## config.mk

```make
export PLATFORM = asap7
export DESIGN_NAME = touch_zones
export DESIGN_NICKNAME = d
export VERILOG_FILES = /design/src/rtl/touch_zones.sv
export SDC_FILE = /design/constraint.sdc
export NUM_CORES = 1
export LEC_CHECK = 0
export BUFFER_PORTS_ARGS = -buffer_cell BUFx2_ASAP7_75t_R
export CORE_ASPECT_RATIO = 0.8
export CORE_UTILIZATION = 35
export CORNER = BC
export DETAILED_ROUTE_END_ITERATION = 12
export PLACE_DENSITY = 0.57
export SYNTH_ARGS = -nofsm -noshare
export SYNTH_HDL_FRONTEND = slang
export SYNTH_SLANG_ARGS = --single-unit
```

## constraint.sdc

```tcl
# times in ps, capacitances in fF
create_clock -name cclk -period 400 [get_ports cclk]
set_clock_uncertainty 15 [all_clocks]
set_input_delay 80 -clock cclk [delete_from_list [all_inputs] [get_ports cclk]]
set_output_delay 80 -clock cclk [all_outputs]
set_load 2 [all_outputs]
```

## src/rtl/touch_zones.sv

```systemverilog
// Touch-strip zone decoder: debounces z, maps the qualified x position onto one of
// N_ZONES equal-width buttons and emits press / long-press / release pulses.
module touch_zones #(
  parameter int N_ZONES   = 3,
  parameter int ZONE_W    = 160,
  parameter int Y_MIN     = 136,
  parameter int START_CNT = 10000000,
  parameter int END_CNT   = 10000000,
  parameter int LONG_CNT  = 50000000,
  parameter int CW        = 32
) (
  input  logic               cclk,
  input  logic               rst,
  input  logic               z,
  input  logic [11:0]        x,
  input  logic [11:0]        y,
  output logic [N_ZONES-1:0] zone_hold,
  output logic [3:0]         zone_idx,
  output logic               press,
  output logic               long_press,
  output logic               release_pulse
);

  localparam logic [1:0] S_IDLE = 2'd0;
  localparam logic [1:0] S_QUAL = 2'd1;
  localparam logic [1:0] S_HELD = 2'd2;
  localparam logic [1:0] S_RELQ = 2'd3;

  logic [1:0]         state;
  logic [CW-1:0]      cnt;
  logic [CW-1:0]      hcnt;
  logic               valid;

  logic [3:0]         zone_sel;
  logic [N_ZONES-1:0] zone_onehot;
  logic               in_range;
  logic               zone_ok;
  logic               qual_hit;
  logic               rel_hit;

  // Zone lookup by range comparison so no divider is needed.
  always_comb begin
    zone_sel    = '0;
    zone_onehot = '0;
    in_range    = 1'b0;
    for (int k = 0; k < N_ZONES; k++) begin
      if (({20'd0, x} >= 32'(k * ZONE_W)) && ({20'd0, x} < 32'((k + 1) * ZONE_W))) begin
        zone_sel       = 4'(k);
        zone_onehot    = '0;
        zone_onehot[k] = 1'b1;
        in_range       = 1'b1;
      end
    end
  end

  assign zone_ok = in_range && ({20'd0, y} > 32'(Y_MIN));

  // Counts are inclusive: the START_CNT-th consecutive high cycle qualifies the
  // press and the END_CNT-th consecutive low cycle qualifies the release.
  assign qual_hit = z && (((state == S_IDLE) && (START_CNT == 1)) ||
                          ((state == S_QUAL) && (cnt == CW'(START_CNT - 1))));
  assign rel_hit  = !z && (((state == S_HELD) && (END_CNT == 1)) ||
                           ((state == S_RELQ) && (cnt == CW'(END_CNT - 1))));

  always_ff @(posedge cclk) begin
    if (rst) begin
      state         <= S_IDLE;
      cnt           <= '0;
      hcnt          <= '0;
      valid         <= 1'b0;
      zone_hold     <= '0;
      zone_idx      <= '0;
      press         <= 1'b0;
      long_press    <= 1'b0;
      release_pulse <= 1'b0;
    end else begin
      press         <= 1'b0;
      long_press    <= 1'b0;
      release_pulse <= 1'b0;
      if (qual_hit) begin
        state <= S_HELD;
        cnt   <= '0;
        hcnt  <= '0;
        valid <= zone_ok;
        if (zone_ok) begin
          zone_hold <= zone_onehot;
          zone_idx  <= zone_sel;
          press     <= 1'b1;
        end
      end else if (rel_hit) begin
        state         <= S_IDLE;
        cnt           <= '0;
        hcnt          <= '0;
        valid         <= 1'b0;
        zone_hold     <= '0;
        zone_idx      <= '0;
        release_pulse <= valid;
      end else begin
        case (state)
          S_IDLE: begin
            if (z) begin
              state <= S_QUAL;
              cnt   <= CW'(1);
            end
          end
          S_QUAL: begin
            if (!z) begin
              state <= S_IDLE;
              cnt   <= '0;
            end else begin
              cnt <= cnt + 1'b1;
            end
          end
          S_HELD: begin
            if (z) begin
              // hcnt saturates, so long_press fires only once per touch.
              if (hcnt < CW'(LONG_CNT)) begin
                hcnt       <= hcnt + 1'b1;
                long_press <= valid && (hcnt == CW'(LONG_CNT - 1));
              end
            end else begin
              state <= S_RELQ;
              cnt   <= CW'(1);
            end
          end
          S_RELQ: begin
            if (z) begin
              state <= S_HELD;
              cnt   <= '0;
            end else begin
              cnt <= cnt + 1'b1;
            end
          end
          default: begin
            state <= S_IDLE;
            cnt   <= '0;
          end
        endcase
      end
    end
  end

endmodule

```

==> impl_metrics.csv, run 1 <==
group,metric,value,unit
critical_path,cp.arrival,338,ps
clock_network,post_cts_resized,0,
placement,port_buffers,29,
critical_path,critPathKind,"register to register",
sta,setup_violations,0,
critical_path,reg2reg_depth,7,
critical_path,critPathRequiredTime,432,ps
grt,grtUsagem4,0.0175,
clock_network,cts_setup_buffers,0,
power,peakVddDrop,3.11,mV
die,start_util,0.354,
grt,m2_usage,0.157,
die,io_pins,37,
sta,finalHoldViolCount,0,
die,die_area,218,um^2
layout,drive_above_1_share,0.281,
die,dieHeight,13.4,um
sta,grt_setup_unrepaired,"no",
layout,fillCellCount,812,
power,switching_share,0.221,
drt,dr.pass1.iters,3,
grt,grt_pass1_wl,1680,um
power,p_clk_frac,0.460,
sta,tightest_slew,91.9,ps
clock_network,cts_root_buf,"BUFx4",
grt,grt.busiest_layer,"M2",
power,leakagePower,37.4,nW
drt,wirelength,1010,um
min_path,hold_class,"register to register",
grt,grt-ovfl-total,0,
critical_path,endpoint,"hcnt[4]",
clock_network,clkTransAtPathRegs,19,ps
critical_path,path_cells,"OR4x1 > OR5x1 > OR4x1 > NAND2x1 > BUFx6f > OAI21x1 > OA211x2",
power,power.switching,0.122,mW
clock_network,clk_latency,48,ps
clock_network,clock_path_buffers,2,
layout,mostFrequentLayoutCells,"73 x DFFHQNx1, 41 x INVx1, 31 x OR3x1",
min_path,worstHoldStart,"hcnt[26]",
die,die_x,16.3,um
run,drv_cap,0,
critical_path,r2r_slack,95,ps
die,core-area,161,um^2
synth,synth.distinct_cells,33,
layout,final_common_cell,"DFFHQNx1",
clock_network,cts_tree,"built",
layout,postLayoutCellArea,62.6,um^2
outcome,run_status,"complete, no violations",
synth,ys_seq_area_frac,0.373,
synth,synth_ff_type,"DFFHQNx1",
drt,wl_per_cell,1.82,um
sta,tns,0,ps
power,p_comb_frac,0.042,
sta,fmax,3.28,GHz
synth,synth_area_per_cell,0.128,um^2
critical_path,start_kind,"register",
sta,fin_crit,305,ps
drt,drt-initial-drc-count,67,
critical_path,r2r-end,"hcnt[4]",
layout,area_growth,9.76,%
synth,synthArstFlopShare,0,
sta,finalCritPeriodShare,0.763,
grt,use_m3,0.0953,
drt,vias,4054,
critical_path,critical_path.startpoint,"hcnt[13]",
clock_network,cts_buffers,9,
critical_path,end_kind,"register",
power,p_int,0.431,mW
power,powerDensity,8840,mW/mm^2
drt,avgViaCountPerCell,7.27,
placement,post_dp_cell_area,60.2,um^2
critical_path,slowest_stage,"DFFHQNx1",
synth,synth_area,57.1,um^2
critical_path,r2r-start,"hcnt[13]",
sta,slew_headroom,0.713,
critical_path,slowest_delay,48,ps
critical_path,critPathMostFrequentCell,"OR4x1",
synth,syn_inst,447,
grt,grt.total_usage,0.0585,
clock_network,ctsHoldBuffers,0,
die,num_rows,42,
clock_network,htree_levels,3,
layout,antennaDiodeCount,0,
drt,postRouteAntennaNets,0,
layout,nets,496,
sta,slew_viol_final,0,
placement,globalplace.congestion,0.528,
placement,detailed_place_hpwl,750,um
grt,first_global_vias,3620,
synth,synth-seq-cells,73,
drt,drc,0,
synth,synth_warnings,1,
clock_network,clock-sinks,73,
critical_path,cp_max_fo,18,
grt,grt_max_degree,27,
power,pwr-share-seq,0.498,
## worst min path at each step
| stage | to | slack, ps | cells past startpoint |
|---|---|---|---|
| 2_1_floorplan | hcnt[26] | 20 | 1 |
| 6_report | hcnt[26] | 21 | 1 |
| 5_1_grt | hcnt[27] | 23 | 1 |
| 3_5_place_dp | hcnt[26] | 21 | 1 |
| 4_1_cts | hcnt[26] | 21 | 1 |
| 3_3_place_gp | hcnt[26] | 21 | 1 |
## cells in the mapped netlist (3+ instances only)
| cell | n | share of area |
|---|---|---|
| NAND2x1 | 28 | 0.043 |
| XNOR2x2 | 3 | 0.0084 |
| AOI21x1 | 9 | 0.018 |
| OA211x2 | 18 | 0.037 |
| AND4x1 | 15 | 0.027 |
| BUFx2 | 14 | 0.018 |
| AOI211x1 | 3 | 0.0092 |
| OR2x2 | 11 | 0.017 |
| OAI21x1 | 24 | 0.049 |
| BUFx3 | 6 | 0.0092 |
| INVx1 | 41 | 0.031 |
| AO21x1 | 15 | 0.023 |
| NOR2x1 | 22 | 0.034 |
| AND2x2 | 24 | 0.037 |
| OR5x1 | 11 | 0.022 |
| OR4x1 | 25 | 0.045 |
| OR3x1 | 31 | 0.048 |
| AND5x1 | 11 | 0.022 |
| NOR3x1 | 3 | 0.0084 |
| OA21x2 | 15 | 0.027 |
| DFFHQNx1 | 73 | 0.37 |
| XOR2x2 | 7 | 0.020 |
| OA31x2 | 3 | 0.011 |
| AND3x1 | 26 | 0.040 |
## metrics by stage
stage          utilization  power, mW  instances  hold slack (ps)  worst slack [ps]
5_1_grt              0.389      0.567        558             23.3              85.5
2_1_floorplan            -      0.304        448             19.8               131
4_1_cts              0.389      0.558        558             21.1              98.5
6_report             0.389      0.554        558             21.1              94.7
3_5_place_dp         0.374      0.310        542             20.9              89.8
3_3_place_gp         0.374      0.309        542             20.8              89.0
## power groups by stage
stage / Clock, mW / Combinational (mW) / Sequential, mW
global placement: 0 / 0.0229 / 0.287
detailed placement: 0 / 0.0231 / 0.287
CTS: 0.259 / 0.0231 / 0.276
floorplan: 0 / 0.0192 / 0.285
global route: 0.267 / 0.0243 / 0.276
finish: 0.255 / 0.0230 / 0.276
## kinds of logic after synthesis
logic type | after synthesis | share of synthesized area
XOR/XNOR | 10 | 0.0281
other | 1 | 0.000766
AND/OR/NAND/NOR | 211 | 0.352
buffers and inverters | 62 | 0.0611
AO/OA/AOI/OAI | 90 | 0.185
flip-flops | 73 | 0.373
## routing by layer
metal	vias to the layer above	share of wire	wire, um
M5	0	0.022	22
M1	1654	-	-
M6	0	0	0
M4	20	0.082	83
M7	-	0	0
M2	2197	0.49	493
M3	183	0.41	413
## sequential cells by signal, summed over array words and instances (netlist names)
signal,cells
cnt,32
hcnt,32
long_press,1
press,1
release_pulse,1
state,2
valid,1
zone_hold,2
zone_idx,1
## final cells by class
cell class	instances	area (um^2)	area share
clock buffers	13	2.14	0.0342
clock inverters	3	0.277	0.00442
repair buffers	31	2.35	0.0375
tie cells	2	0.0875	0.00140
well taps	84	2.45	0.0391
flip-flops and latches	73	21.3	0.340
multi-input cells	311	32.3	0.515
inverters	41	1.79	0.0286
## critical path: cells and delay by family (launching register included)
kind | cells | cell delay (ps)
simple gates | 4 | 168
compound gates | 2 | 35
buf+inv | 1 | 29
flops | 1 | 48
(Power assumes the default switching activity.)
==> inputs of run 2 (changes only) <==
Settings changed: PLACE_DENSITY 0.57 to 0.58.
Clock period 400 ps to 250 ps, I/O delays scaled along.
==> run 2 against run 1 <==
Against the previous run: sequential cell count unchanged; via count is 7.9% higher; combinational power increased by 110%; power rose by 58%; clock power up 51%; die area stayed put; highest routed layer unchanged.
==> impl_metrics.csv, run 2 (synthesis results as in run 1) <==
group,metric,value,unit
outcome,run_status,"complete, no violations",
clock_network,clock-sinks,73,
clock_network,ctsHoldBuffers,0,
sta,tightest_slew,58.5,ps
layout,reg_top3,"cnt: 32 flops, hcnt: 32 flops",
layout,drive_above_1_share,0.369,
die,die_x,16.3,um
drt,avgViaCountPerCell,7.04,
clock_network,cts_buffers,9,
die,io_pins,37,
critical_path,cp.arrival,273,ps
grt,first_global_vias,3869,
layout,fillCellCount,789,
layout,nets,559,
layout,antennaDiodeCount,0,
drt,dr.pass1.iters,3,
placement,port_buffers,29,
power,leakagePower,46.1,nW
sta,fmax,4.12,GHz
run,drv_cap,0,
grt,grt.total_usage,0.0637,
min_path,hold_class,"primary input to register",
clock_network,clkTransAtPathRegs,19,ps
drt,drt-initial-drc-count,108,
sta,finalCritPeriodShare,0.970,
placement,detailed_place_hpwl,835,um
die,core-area,161,um^2
drt,drc,0,
sta,slew_headroom,0.817,
power,peakVddDrop,3.35,mV
placement,placed_cells,603,
sta,setup_slack,7.45,ps
die,start_util,0.354,
power,report.power.total,0.874,mW
grt,grt_pass1_wl,1830,um
die,die_area,218,um^2
critical_path,critPathKind,"register to register",
sta,tns,0,ps
power,powerDensity,12800,mW/mm^2
placement,globalplace.congestion,0.554,
drt,wl_per_cell,1.82,um
drt,vias,4373,
sta,slew_viol_final,0,
grt,grt-ovfl-total,0,
placement,post_dp_cell_area,65.7,um^2
layout,postLayoutCellArea,68.2,um^2
layout,layout.cells.non_filler,621,
critical_path,start_kind,"register",
clock_network,htree_levels,3,
drt,postRouteAntennaNets,0,
sta,finalHoldViolCount,0,
drt,wirelength,1130,um
clock_network,clock_path_buffers,2,
sta,grt_setup_unrepaired,"no",
sta,fin_crit,243,ps
clock_network,cts_root_buf,"BUFx4",
die,dieHeight,13.4,um
critical_path,cp_max_fo,8,
layout,mostFrequentLayoutCells,"73 x DFFHQNx1, 60 x BUFx3, 41 x INVx1",
sta,setup_violations,0,
die,num_rows,42,
critical_path,critPathRequiredTime,280,ps
critical_path,end_kind,"register",
layout,final_common_cell,"DFFHQNx1",
grt,grt_max_degree,20,
layout,area_growth,19.6,%
placement,pre_cts_slack,3.17,ps
clock_network,clk_latency,48,ps
clock_network,cts_tree,"built",
-- run 2: area by class of cell --
type / instances / area, um^2 / area share
clock buffer: 14 / 2.08 / 0.0306
tap: 84 / 2.45 / 0.0359
tie: 2 / 0.0875 / 0.00128
sequential: 73 / 21.3 / 0.312
timing repair buffer: 93 / 7.95 / 0.116
multi-input combinational: 312 / 32.4 / 0.475
inverter: 41 / 1.79 / 0.0263
clock inverter: 2 / 0.146 / 0.00214
-- run 2: repair_timing --
| item | in CTS | in global routing |
|---|---|---|
| endpoints found under the hold margin | 0 | 0 |
| setup buffers | 0 | 1 |
| endpoints found under the setup margin | 0 | 13 |
| resized for setup | 0 | 1 |
-- run 2: through the flow --
| step | utilization | hold WS (ps) |
|---|---|---|
| 6_report | 0.424 | 16.5 |
| 3_5_place_dp | 0.408 | 21.0 |
| 3_3_place_gp | 0.408 | 20.8 |
| 5_1_grt | 0.424 | 13.8 |
| 2_1_floorplan | - | 19.8 |
| 4_1_cts | 0.422 | 15.2 |
-- run 2: final timing paths --
check                              start  slack, ps  cells after the start       end
worst max-delay path             cnt[17]          7                      7   cnt[29]
worst min-delay path                 rst         16                      3  hcnt[24]
worst max register to register   cnt[17]          7                      7   cnt[29]
worst min register to register  hcnt[27]         21                      1  hcnt[27]
-- run 2: where the power goes --
part	switching, mW	leakage (nW)	internal, mW	total, mW
Sequential	0.00115	12.0	0.439	0.440
Clock	0.162	1.92	0.224	0.386
Combinational	0.0261	32.1	0.0217	0.0479
-- run 2: metal layers --
| layer | vias to the layer above | track usage | wire length, um | share of wire |
|---|---|---|---|---|
| M2 | 2384 | 0.174 | 549 | 0.49 |
| M6 | 0 | 0 | 0 | 0 |
| M5 | 0 | 0.0222 | 23 | 0.020 |
| M1 | 1783 | - | - | - |
| M7 | - | 0 | 0 | 0 |
| M4 | 17 | 0.0144 | 78 | 0.069 |
| M3 | 189 | 0.104 | 479 | 0.42 |
-- run 2: critical path: stages, from the launching register on --
cell and delay (ps):
DFFHQNx1 50, AND4x1 26, AND5x1 31, AND4x1 29, NAND2x1 12, OA211x2 36, BUFx3 22, AND2x2 17
